**config.mk**
```make
export PLATFORM = ihp-sg13g2
export DESIGN_NAME = vga_timing_gen
export DESIGN_NICKNAME = d
export VERILOG_FILES = /design/src/rtl/vga_pkg.sv /design/src/rtl/vga_delay_line.sv /design/src/rtl/vga_timing_gen.sv
export SDC_FILE = /design/constraint.sdc
export NUM_CORES = 1
export LEC_CHECK = 0
export BUFFER_PORTS_ARGS = -buffer_cell sg13g2_buf_2
export CAP_MARGIN = 20
export CORE_MARGIN = 17
export CORE_UTILIZATION = 50
export CTS_CLUSTER_DIAMETER = 150
export DETAILED_ROUTE_END_ITERATION = 12
export GPL_ROUTABILITY_DRIVEN = 0
export GPL_TIMING_DRIVEN = 0
export HOLD_SLACK_MARGIN = 0.03
export PLACE_DENSITY = 0.78
export SETUP_SLACK_MARGIN = 0.4
export SYNTH_ARGS = -nofsm -noshare
export SYNTH_HDL_FRONTEND = slang
export SYNTH_SLANG_ARGS = --single-unit
```
**constraint.sdc**
```tcl
create_clock -name vga_clk -period 4.15 [get_ports vga_clk]
set_input_delay 0.2075 -clock vga_clk [delete_from_list [all_inputs] [get_ports vga_clk]]
set_output_delay 0.2075 -clock vga_clk [all_outputs]
set_load 0.02 [all_outputs]
```
**src/rtl/vga_pkg.sv**
```systemverilog
// Shared timing constants and types for the 640x480@60 Hz VGA timing generator.
`timescale 1ns/1ps
package vga_pkg;

  // Default 640x480@60 Hz timing, 25 MHz pixel clock
  localparam int H_ACTIVE_DEF = 640;
  localparam int H_FP_DEF     = 16;
  localparam int H_SYNC_DEF   = 96;
  localparam int H_BP_DEF     = 48;
  localparam int V_ACTIVE_DEF = 480;
  localparam int V_FP_DEF     = 10;
  localparam int V_SYNC_DEF   = 2;
  localparam int V_BP_DEF     = 33;

  // Derived defaults: totals and sync windows as half-open [START, END)
  localparam int H_TOTAL_DEF  = H_ACTIVE_DEF + H_FP_DEF + H_SYNC_DEF + H_BP_DEF;
  localparam int V_TOTAL_DEF  = V_ACTIVE_DEF + V_FP_DEF + V_SYNC_DEF + V_BP_DEF;
  localparam int HS_START_DEF = H_ACTIVE_DEF + H_FP_DEF;
  localparam int HS_END_DEF   = HS_START_DEF + H_SYNC_DEF;
  localparam int VS_START_DEF = V_ACTIVE_DEF + V_FP_DEF;
  localparam int VS_END_DEF   = VS_START_DEF + V_SYNC_DEF;

  // Coordinates are 10 bits wide, so neither total may exceed 1024
  localparam int COORD_W   = 10;
  localparam int COORD_MAX = 1 << COORD_W;

  typedef logic [COORD_W-1:0] coord_t;

  // Sync/visibility bundle carried through the output delay line
  typedef struct packed {
    logic hs;
    logic vs;
    logic blank;
  } sync_t;

  // True when lo <= v < hi; compared as int so an end bound of 1024 still works
  function automatic logic in_window(coord_t v, int lo, int hi);
    return (int'(v) >= lo) && (int'(v) < hi);
  endfunction

endpackage

```
**src/rtl/vga_delay_line.sv**
```systemverilog
// Fixed-depth shift register with asynchronous reset to a programmable value.
// DEPTH=0 degenerates to a straight wire.
`timescale 1ns/1ps
module vga_delay_line #(
  parameter int               WIDTH     = 1,
  parameter int               DEPTH     = 1,
  parameter logic [WIDTH-1:0] RESET_VAL = '0
) (
  input  logic             clk_i,
  input  logic             rst_i,
  input  logic [WIDTH-1:0] data_i,
  output logic [WIDTH-1:0] data_o
);

  generate
    if (DEPTH == 0) begin : g_bypass
      // Clock and reset have no loads in the bypass case
      logic unused_clk_rst;
      assign unused_clk_rst = clk_i ^ rst_i;
      assign data_o = data_i;
    end else begin : g_pipe
      for (genvar gi = 0; gi < DEPTH; gi++) begin : g_stage
        logic [WIDTH-1:0] stage_q;
        if (gi == 0) begin : g_first
          // First stage captures the live input
          always_ff @(posedge clk_i or posedge rst_i) begin
            if (rst_i) stage_q <= RESET_VAL;
            else       stage_q <= data_i;
          end
        end else begin : g_next
          // Later stages shift from the previous stage
          always_ff @(posedge clk_i or posedge rst_i) begin
            if (rst_i) stage_q <= RESET_VAL;
            else       stage_q <= g_stage[gi-1].stage_q;
          end
        end
      end
      assign data_o = g_stage[DEPTH-1].stage_q;
    end
  endgenerate

endmodule

```
**src/rtl/vga_timing_gen.sv**
```systemverilog
// VGA timing generator: free-running pixel/line counters with registered
// visibility, sync and strobe outputs that change on the same edge as the
// coordinates, plus delayed sync copies matching the drawers' RGB register.
`timescale 1ns/1ps
module vga_timing_gen
  import vga_pkg::*;
#(
  parameter int   H_ACTIVE    = H_ACTIVE_DEF,
  parameter int   H_FP        = H_FP_DEF,
  parameter int   H_SYNC      = H_SYNC_DEF,
  parameter int   H_BP        = H_BP_DEF,
  parameter int   V_ACTIVE    = V_ACTIVE_DEF,
  parameter int   V_FP        = V_FP_DEF,
  parameter int   V_SYNC      = V_SYNC_DEF,
  parameter int   V_BP        = V_BP_DEF,
  parameter int   SYNC_DELAY  = 1,
  parameter logic SYNC_ACTIVE = 1'b0
) (
  input  logic   vga_clk,
  input  logic   reset,
  output coord_t DrawX,
  output coord_t DrawY,
  output logic   blank,
  output logic   hs,
  output logic   vs,
  output logic   hs_d,
  output logic   vs_d,
  output logic   blank_d,
  output logic   line_start,
  output logic   frame_start
);

  localparam int H_TOTAL  = H_ACTIVE + H_FP + H_SYNC + H_BP;
  localparam int V_TOTAL  = V_ACTIVE + V_FP + V_SYNC + V_BP;
  localparam int HS_START = H_ACTIVE + H_FP;
  localparam int HS_END   = HS_START + H_SYNC;
  localparam int VS_START = V_ACTIVE + V_FP;
  localparam int VS_END   = VS_START + V_SYNC;

  localparam coord_t H_LAST = coord_t'(H_TOTAL - 1);
  localparam coord_t V_LAST = coord_t'(V_TOTAL - 1);

  // Idle level of the sync bundle: syncs inactive, not visible
  localparam sync_t SYNC_IDLE = '{hs: ~SYNC_ACTIVE, vs: ~SYNC_ACTIVE, blank: 1'b0};

  generate
    if (H_TOTAL > COORD_MAX || V_TOTAL > COORD_MAX) begin : g_total_check
      $error("vga_timing_gen: H_TOTAL/V_TOTAL must not exceed 1024");
    end
    if (SYNC_DELAY < 0 || SYNC_DELAY > 4) begin : g_delay_check
      $error("vga_timing_gen: SYNC_DELAY must be in 0..4");
    end
  endgenerate

  coord_t x_q, x_d;
  coord_t y_q, y_d;
  sync_t  sync_q, sync_d;
  logic   line_q, line_d;
  logic   frame_q, frame_d;
  sync_t  sync_dly;

  // Next coordinates, and every flag derived from those next coordinates
  // so that flags and counters update together with zero skew
  always_comb begin
    x_d = x_q + coord_t'(1);
    y_d = y_q;
    if (x_q == H_LAST) begin
      x_d = '0;
      y_d = (y_q == V_LAST) ? '0 : y_q + coord_t'(1);
    end
    sync_d.blank = (int'(x_d) < H_ACTIVE) && (int'(y_d) < V_ACTIVE);
    sync_d.hs    = in_window(x_d, HS_START, HS_END) ? SYNC_ACTIVE : ~SYNC_ACTIVE;
    sync_d.vs    = in_window(y_d, VS_START, VS_END) ? SYNC_ACTIVE : ~SYNC_ACTIVE;
    line_d       = (x_d == '0);
    frame_d      = (x_d == '0) && (y_d == '0);
  end

  // Reset parks counters on the last pixel so the first edge lands on (0,0)
  always_ff @(posedge vga_clk or posedge reset) begin
    if (reset) begin
      x_q     <= H_LAST;
      y_q     <= V_LAST;
      sync_q  <= SYNC_IDLE;
      line_q  <= 1'b0;
      frame_q <= 1'b0;
    end else begin
      x_q     <= x_d;
      y_q     <= y_d;
      sync_q  <= sync_d;
      line_q  <= line_d;
      frame_q <= frame_d;
    end
  end

  vga_delay_line #(
    .WIDTH     (3),
    .DEPTH     (SYNC_DELAY),
    .RESET_VAL (SYNC_IDLE)
  ) u_sync_dly (
    .clk_i  (vga_clk),
    .rst_i  (reset),
    .data_i (sync_q),
    .data_o (sync_dly)
  );

  assign DrawX       = x_q;
  assign DrawY       = y_q;
  assign blank       = sync_q.blank;
  assign hs          = sync_q.hs;
  assign vs          = sync_q.vs;
  assign hs_d        = sync_dly.hs;
  assign vs_d        = sync_dly.vs;
  assign blank_d     = sync_dly.blank;
  assign line_start  = line_q;
  assign frame_start = frame_q;

endmodule

```
=== Yosys cells after proc, flatten, opt, wreduce, memory -nomap -nowiden ===
Index checks and enable logic that the tools add are counted.
Widths: inputs -> output; s select.

* Flip-flop bits (word level): 28

* $add $sub $neg: 2
* $lt $le $gt $ge: 6
* Eq/ne operators: 2
* Multiplexer cells: 5
* Reduce and logical (&&, ||, !) cells: 6

{| class="wikitable"
|+ Operator list
! cell !! count
|-
| $mux 10 || 3
|-
| $add 10x1->10 const B || 2
|-
| $eq 10x10->1 const B || 2
|-
| $logic_not 10->1 || 2
|-
| $lt 10x10->1 const B || 2
|-
| $lt 10x9->1 const B || 2
|-
| $ge 10x10->1 const B || 1
|-
| $ge 10x9->1 const B || 1
|-
| $logic_and 1x1->1 || 4
|-
| $mux 1 || 2
|}

=== Longest topological paths before layout ===
Gate-level depths: netlist (run 1).

* Depth after elaboration: 6
* Mapped depth: 8
* Gate-level depth less buffers: 6

=== Hierarchy ===
From an unflattened synthesis (run 1), not the netlist that was laid out.

* Cell total of the unflattened synthesis: 163
* Area total of the unflattened synthesis: 2,710.7 um^2

{| class="wikitable"
|+ By module, submodules not included
! module !! times used !! cells each !! area an instance (um^2) !! sequential area each (um^2)
|-
| vga_timing_gen || 1 || 155 || 2,527.4 || 1,224.7
|-
| vga_delay_line || 1 || 8 || 183.3 || 147.0
|}

=== Least setup slack after synthesis (run 1) ===
No wires, ideal clock.

* Path type: flip-flop to flip-flop
* Start point: register x_q[5] (netlist: DrawX[5])
* End point: register frame_q (netlist: frame_start)
* Library setup time: 139 ps
* Arrival: 1,257 ps
* Setup slack: 2,755 ps
* Stages on the path, launching flop included: 9
* Buffers on the path: 2
* Period minus slack after synthesis: 1,395 ps
* Cells stage by stage: dfrbpq_1 buf_1 nor3_1 and4_1 buf_4 and4_1 xnor2_1 a21o_1 nor4_1

* Word-level cells in the longest chain between the ends: 4
* Elaborated cells on any way between the ends: 7
* Those cells by class: add/sub: 1; eq/ne: 1; mux: 2; reduce/logical: 3

{| class="wikitable"
|+ RTL lines
! what !! RTL line !! source
|-
| from (decl) || vga_timing_gen.sv:55 || <nowiki>coord_t x_q, x_d;</nowiki>
|-
| from (signal assigned) || vga_timing_gen.sv:81 || <nowiki>x_q <= H_LAST;</nowiki>
|-
| from (signal assigned) || vga_timing_gen.sv:87 || <nowiki>x_q <= x_d;</nowiki>
|-
| $add 10x1->10 / $eq 10x10->1 (equally long branches) || vga_timing_gen.sv:65, vga_timing_gen.sv:67 ||
|-
| $mux 10 || vga_timing_gen.sv:67 || <nowiki>if (x_q == H_LAST) begin</nowiki>
|-
| $logic_not 10->1 || vga_timing_gen.sv:75 || <nowiki>frame_d = (x_d == '0) && (y_d == '0);</nowiki>
|-
| $logic_and 1x1->1 (*) || vga_timing_gen.sv:75 ||
|-
| via frame_d || vga_timing_gen.sv:59 || <nowiki>logic frame_q, frame_d;</nowiki>
|-
| to (signal assigned) || vga_timing_gen.sv:91 || <nowiki>frame_q <= frame_d;</nowiki>
|-
| to (decl) || vga_timing_gen.sv:59 ||
|}

The timed path passes the listed nets; every way through them passes the cells marked *.

=== Worst setup path after layout (run 1) ===
* Start point: register x_q[0] (netlist: DrawX[0])
* End point: register frame_q (netlist: frame_start)

The elaborated chain is that of the path after synthesis.

==> results of run 1 <==
==> per-layer routing <==
metal	vias up	track usage (%)
Metal2	479	14.64
Metal3	18	8.353
Metal4	0	0
Metal1	553	-
Metal5	-	0
==> how the worst min path moves through the flow <==
stage           from              endpoint  slack (ps)
5_1_grt        blank  u_sync_dly.data_o[0]         230
3_5_place_dp      vs  u_sync_dly.data_o[1]         200
6_report          vs  u_sync_dly.data_o[1]         220
3_3_place_gp   blank  u_sync_dly.data_o[0]         200
2_1_floorplan     vs  u_sync_dly.data_o[1]         190
4_1_cts           vs  u_sync_dly.data_o[1]         220
==> cell type report <==
cell class / instances / area [µm²]
buffer: 2 / 21.77
clock buffer: 5 / 45.36
fill: 251 / 1675
inverter: 20 / 108.9
multi-input combinational: 86 / 881.8
sequential: 28 / 1372
timing repair buffer: 35 / 306.6
==> cell families after synthesis <==
group / count (synthesis) / synth area share (%)
AND/OR/NAND/NOR: 61 / 24.05
flip-flops: 28 / 57.53
buffers and inverters: 22 / 5.479
XOR/XNOR: 13 / 7.915
AO/OA/AOI/OAI: 12 / 5.023
==> sequential cells by signal (all words and copies together) (netlist names) <==
name               cells
DrawX                 10
DrawY                 10
u_sync_dly.data_o      3
blank                  1
frame_start            1
hs                     1
line_start             1
vs                     1
==> critical path, delay by kind of cell, from the launching register on <==
kind | cells | cell delay, ps
DFF | 1 | 240
and+or+nand+nor | 4 | 880
buffers and inverters | 1 | 110
AOI/OAI and AO/OA | 1 | 150
xor gates and xnor gates | 1 | 90
==> power groups by stage <==
stage	registers [mW]	clock network (mW)	logic (mW)
after floorplan	0.352	0	0.00253
after global placement	0.352	0	0.00359
after detailed placement	0.352	0	0.00471
after CTS	0.344	0.0789	0.00473
after global routing	0.343	0.0874	0.00529
final	0.344	0.0769	0.00463
==> stage by stage <==
step | utilization [%] | instances | worst slack [ps] | instance area, µm² | hold WS (ps)
finish | 62.03 | 176 | 2551 | 2736 | 216.8
global route | 62.03 | 176 | 2406 | 2736 | 229.6
CTS | 62.03 | 176 | 2572 | 2736 | 219.0
detailed placement | 61.00 | 171 | 2605 | 2691 | 197.7
global placement | 60.02 | 165 | 2626 | 2647 | 195.9
floorplan | - | 136 | 2755 | 2384 | 193.0
==> synth_stat cells <==
cell type and number:
dfrbpq_1 28, nand2b_1 3, nor2_1 8, nor4_1 8
nand3_1 8, xnor2_1 11, o21ai_1 6, inv_1 20
and3_2 1, nor3_1 5, buf_4 1, and3_1 1
buf_1 1, nand2_1 15, nor4_2 1, and2_1 2
a21oi_1 3, a21o_1 3, or3_1 2, nand4_1 1
or2_1 2, nand2_2 1, and4_1 3, xor2_1 2
==> cells in the final DEF, fill, tap and decap left out, types with 2 or more instances in the layout <==
cell | Yosys | routed
a21o_1 | 3 | 3
a21oi_1 | 3 | 3
and2_1 | 2 | 2
and4_1 | 3 | 3
buf_1 | 1 | 7
buf_2 | 0 | 34
dfrbpq_1 | 28 | 28
inv_1 | 20 | 20
nand2_1 | 15 | 15
nand2b_1 | 3 | 3
nand3_1 | 8 | 8
nor2_1 | 8 | 8
nor3_1 | 5 | 5
nor4_1 | 8 | 8
o21ai_1 | 6 | 6
or2_1 | 2 | 2
or3_1 | 2 | 2
xnor2_1 | 11 | 11
xor2_1 | 2 | 2
==> results.md, run 1 <==
* Status: completed
* Die Ht at ~100 µm
* Clock group share of total power at between 10% and 20%
* Worst-Margin Slew at 327.7 ps
* Clock Skews at 10.32 ps
* Worst path cell trace: nor4_2 > and4_1 > buf_4 > and4_1 > xnor2_1 > a21o_1 > nor4_1
* Switching share of total power at about an eighth
* Core area at 4411 µm²
* Die area at around 11,000 µm²
* Postcts setup bufs at 0
* CP arrival at ~1700 ps
* Reg2Reg Depth at 7
* Final Hold Viols at 0
* Total iterations of the first detailed-routing run at 4
* DR vias/cell at 5.966
* Yosys cell types at 24
* CTS tree: built
* Critical path origin: DrawX[0]
* Initial antenna violation count at 0
* DR WL Metal3 at approximately 1700 µm
* Endpoint class of the critical path: flop
* Period minus WS final at between 1500 and 2000 ps
* Final Max Tran Viols at 0
* Worst Setup EP: frame_start
* Cell Area, Synth at between 2000 and 2500 µm²
* CTS Buf Count at 5
* Gr ovfl total at 0
* Fraction of layout cells with a size suffix above 1 at 21.59%
* Clock Latency Late Sink at approximately 210 ps
* Metal4 WL at about 62 µm
* Well Taps at 0
* Area grow syn2layout at 14.76%
* Max-fanout violation count at 0
* WHS Path Cells at 0
* # H-tree levels at 2
* Slowest CP cell: nor4_2
* Ratio of final minimum period to clock period at about 39%
* Clock Path Buffers at 2
* Post-CTS Resized at 0
* Die Span X at about 100 µm
* Metal2 WL at ~2200 µm
* Synth warn at 1
* CP Class: reg2reg
* Pin count of the biggest net entering global routing at 9
* DP HPWL at ~3100 µm
* Drc violations at 0
* Max-cap violation count at 0
* Wirelength per Cell at approximately 23 µm
* CTS Hold Bufs at 0
* Final wirelength at 4005 µm
* Critical R2R Launch: DrawX[0]
* GRT Total Usage at between 5 and 6%
* Cell-internal power at roughly 370 µW
* Sequential Power Share at roughly four fifths
* Crit path required time at ~4200 ps
* Finish-stage setup viols at 0
* Nets at 180
* Antenna Cells at 0
* Hold Path Class: reg2reg
* P_sw at between 50 and 60 µW
* Synth Instances at between 100 and 150
* First-pass GRT wire length at ~6500 µm
* Initial Util at between 50% and 60%
* Setup crit start kind: flop
* Reg clk slew, reported paths at around 80 ps
* Top post-synthesis cells by area: dfrbpq_1, xnor2_1, inv_1
* Number of core rows at 17
* Max IR drop VDD at 1.841 mV
* Initial detailed-routing violation count at 29
* Root Driver: buf_2
* Worst path most repeated cell: and4_1
* Tot Pwr at 425.7 µW
* Share of the synthesized area in the top cell type at 57.53%
* Power Density at roughly 160 nW/µm²
* Seq/Total Area, Yosys at roughly 58%
* Area leader, netlist: dfrbpq_1
* IO Port Bufs at 29
* Worst-path fanout max at 7
* TritonCTS Sinks at 28
* Achievable Freq at 625.2 MHz
* Setup slack, reg-to-reg at 2550 ps
* ANT nets after route at 0
* #FFs+latches synth at 28
* Worst r2r dst: frame_start
* Delay of the slowest critical-path stage at 310 ps
* Via count at 1,050
* Comb pwr share at under 10%
* I/O pins at 30
* Vias in the first global route at between 1,000 and 1,500
* Syn avg cell area at around 18 µm²
* Setup_tns at 0 ps
* Top routing layer used: Metal4
* Lkg Pwr at ~110 nW
* Relative slew slack at 86.93%
* Syn_nets at 138
* RSZ-0062 raised after global routing: no
(Power assumes the default switching activity.)
==> run 2: changes to the inputs <==
--- a/config.mk
+++ b/config.mk
@@ -8,13 +8,13 @@
 export BUFFER_PORTS_ARGS = -buffer_cell sg13g2_buf_2
 export CAP_MARGIN = 20
 export CORE_MARGIN = 17
-export CORE_UTILIZATION = 50
+export CORE_UTILIZATION = 48
 export CTS_CLUSTER_DIAMETER = 150
 export DETAILED_ROUTE_END_ITERATION = 12
 export GPL_ROUTABILITY_DRIVEN = 0
 export GPL_TIMING_DRIVEN = 0
 export HOLD_SLACK_MARGIN = 0.03
-export PLACE_DENSITY = 0.78
+export PLACE_DENSITY = 0.79
 export SETUP_SLACK_MARGIN = 0.4
 export SYNTH_ARGS = -nofsm -noshare
 export SYNTH_HDL_FRONTEND = slang
==> constraint.sdc (replaced) <==
create_clock -name vga_clk -period 1.4 [get_ports vga_clk]
set_input_delay 0.07 -clock vga_clk [delete_from_list [all_inputs] [get_ports vga_clk]]
set_output_delay 0.07 -clock vga_clk [all_outputs]
set_load 0.02 [all_outputs]
==> run 2 against run 1 <==
Effect of this change:
- global-route usage rose by 1.1 points
- flip-flop and latch count did not move
- die area rose by 2.8%
- sequential power rose to 3.0 times the previous value
- combinational power rose to 3.0 times the previous value
- largest power group unchanged
==> results.md, run 2 (synthesized netlist as in run 1, its figures left out) <==
* Worst Setup EP: blank
* Gr ovfl total at 0
* Critical path depth at 9
* Reg2Reg Depth at 9
* Crit path max-delay family: simple AND/OR/NAND/NOR gates
* Fillers at 223
* Die Span X at about 100 µm
* Ratio of final minimum period to clock period at between 90% and 100%
* # H-tree levels at 2
* Clock Path Buffers at 2
* Setup crit start kind: flop
* Area grow syn2layout at 32.72%
* Vias in the first global route at between 1,000 and 1,500
* Antenna Cells at 0
* IO Port Bufs at 29
* Achievable Freq at a little over 700 MHz
* Initial Util at approximately 50%
* Max-fanout violation count at 0
* TritonCTS Sinks at 28
* Most frequent cells in the layout: buf_2, dfrbpq_1, buf_1
* Worst path cell trace: buf_8 > buf_8 > nor3_2 > and4_1 > buf_8 > and3_2 > xnor2_1 > or2_1 > and4_1
* Final Max Tran Viols at 0
* Number of core rows at 18
* RSZ-0062 raised after global routing: yes
* CTS Buf Count at 5
* Hold Path Class: reg2reg
* Well Taps at 0
* Fraction of layout cells with a size suffix above 1 at 33.17%
* Period minus WS final at ~1400 ps
* Post-Layout Inst Area at between 3000 and 4000 µm²
* Pin count of the biggest net entering global routing at 9
* Delay of the slowest critical-path stage at approximately 210 ps
* Worst-path fanout max at 5
* Nets at roughly 210
* CP Class: reg2reg
* Sum of buffers and inverters on the critical path at 3
* Hold slack at around 210 ps
* Worst path most repeated cell: buf_8
* Max IR drop VDD at ~1.2 mV
* Crit path required time at 1480 ps
* Drc violations at 0
* Final wirelength at approximately 5000 µm
* Wirelength per Cell at 24.39 µm
* CP arrival at between 1000 and 1500 ps
* Initial detailed-routing violation count at 76
* Slowest CP cell: dfrbpq_2
* Core area at between 4000 and 5000 µm²
* GRT Total Usage at ~6.7%
* Worst r2r dst: blank
* Initial antenna violation count at 0
* Max-cap violation count at 0
* Setup_tns at 0 ps
* Lkg Pwr at 121.8 nW
* Via count at about 1,200
* CTS tree: built
* ANT nets after route at 0
* Clock Latency Late Sink at approximately 200 ps
* First-pass GRT wire length at around 7900 µm
* DP Area at 2707 µm²
* Die area at approximately 11,000 µm²
* Total iterations of the first detailed-routing run at 4
* Power Density at 432.3 nW/µm²
* Critical path origin: DrawX[5]
* Most common cell after layout, fill and taps aside: buf_2
* DP HPWL at ~3200 µm
* Clock Skews at ~6.3 ps
* Status: completed
* Reg clk slew, reported paths at approximately 50 ps
* Worst-Margin Slew at 261.7 ps
* I/O pins at 30
* Die Ht at between 100 and 150 µm
* Relative slew slack at between 80% and 90%
* CTS Hold Bufs at 0
* Setup slack, reg-to-reg at about 22 ps
* Root Driver: buf_4
* Finish-stage setup viols at 0
* DR vias/cell at between 5 and 6
* Endpoint class of the critical path: flop
* Critical R2R Launch: DrawX[5]
* Final Hold Viols at 0
run 2: cell count changes in the layout (fill, tap and decap cells not counted), moves of 2 or more:
| cell | previous run | this run |
|---|---|---|
| buf_4 | 1 | 6 |
| dfrbpq_1 | 28 | 24 |
| inv_1 | 20 | 18 |
| nand2_1 | 15 | 12 |
| buf_8 | 0 | 6 |
| nor3_2 | 0 | 3 |
| buf_1 | 7 | 22 |
| nor4_1 | 8 | 6 |
| buf_2 | 34 | 37 |
| nor4_2 | 1 | 3 |
| nand2_2 | 1 | 4 |
| nor3_1 | 5 | 2 |
| dfrbpq_2 | 0 | 4 |
run 2: cell type report:
cell class | count | area (µm²) | share of cell area, %
Multi-Input combinational cell | 86 | 945.3 | 29.87
Clock buffer | 8 | 94.35 | 2.982
Timing Repair Buffer | 61 | 582.4 | 18.41
Buffer | 2 | 47.17 | 1.491
Sequential cell | 28 | 1379 | 43.58
Inverter | 20 | 116.1 | 3.670
run 2: how the worst min path moves through the flow:
stage	from	endpoint	slack (ps)	cells past startpoint
after floorplan	vs	u_sync_dly.data_o[1]	190	0
after global placement	vs	u_sync_dly.data_o[1]	200	0
after detailed placement	hs	u_sync_dly.data_o[2]	200	0
after CTS	blank	u_sync_dly.data_o[0]	210	0
after global routing	hs	u_sync_dly.data_o[2]	220	0
final	blank	u_sync_dly.data_o[0]	210	0
run 2: metrics by stage:
step / instances / worst slack [ps] / power [mW] / util, %
5_1_grt: 205 / -56.77 / 1.409 / 66.36
6_report: 205 / 22.30 / 1.368 / 66.36
3_3_place_gp: 165 / -65.94 / 1.054 / 55.86
2_1_floorplan: 136 / 72.43 / 1.051 / -
4_1_cts: 201 / 88.63 / 1.377 / 64.54
3_5_place_dp: 171 / -106.3 / 1.057 / 56.77
run 2: worst register-to-register path, stage delays in order, from the launching register on:
cell      delay [ps]
dfrbpq_2         210
buf_8             80
buf_8             70
nor3_2            80
and4_1           190
buf_8             90
and3_2           170
xnor2_1          110
or2_1            120
and4_1           150
run 2: layer usage:
metal   wire length [µm]  GRT usage, %
Metal3              1785         7.783
Metal2              2997         20.31
Metal4               217        0.2697
Metal5                 0             0
run 2: repair_timing:
action | CTS | global route
pin swaps | 10 | 8
setup buffers | 22 | 4
endpoints found under the setup margin | 20 | 21
gates resized for setup | 19 | 13
run 2: report_power, final:
group | total, mW | switching, mW | internal [mW]
logic | 0.0138 | 0.0113 | 0.00252
clock network | 0.324 | 0.168 | 0.156
registers | 1.03 | 0 | 1.03
total | 1.37 | 0.179 | 1.19
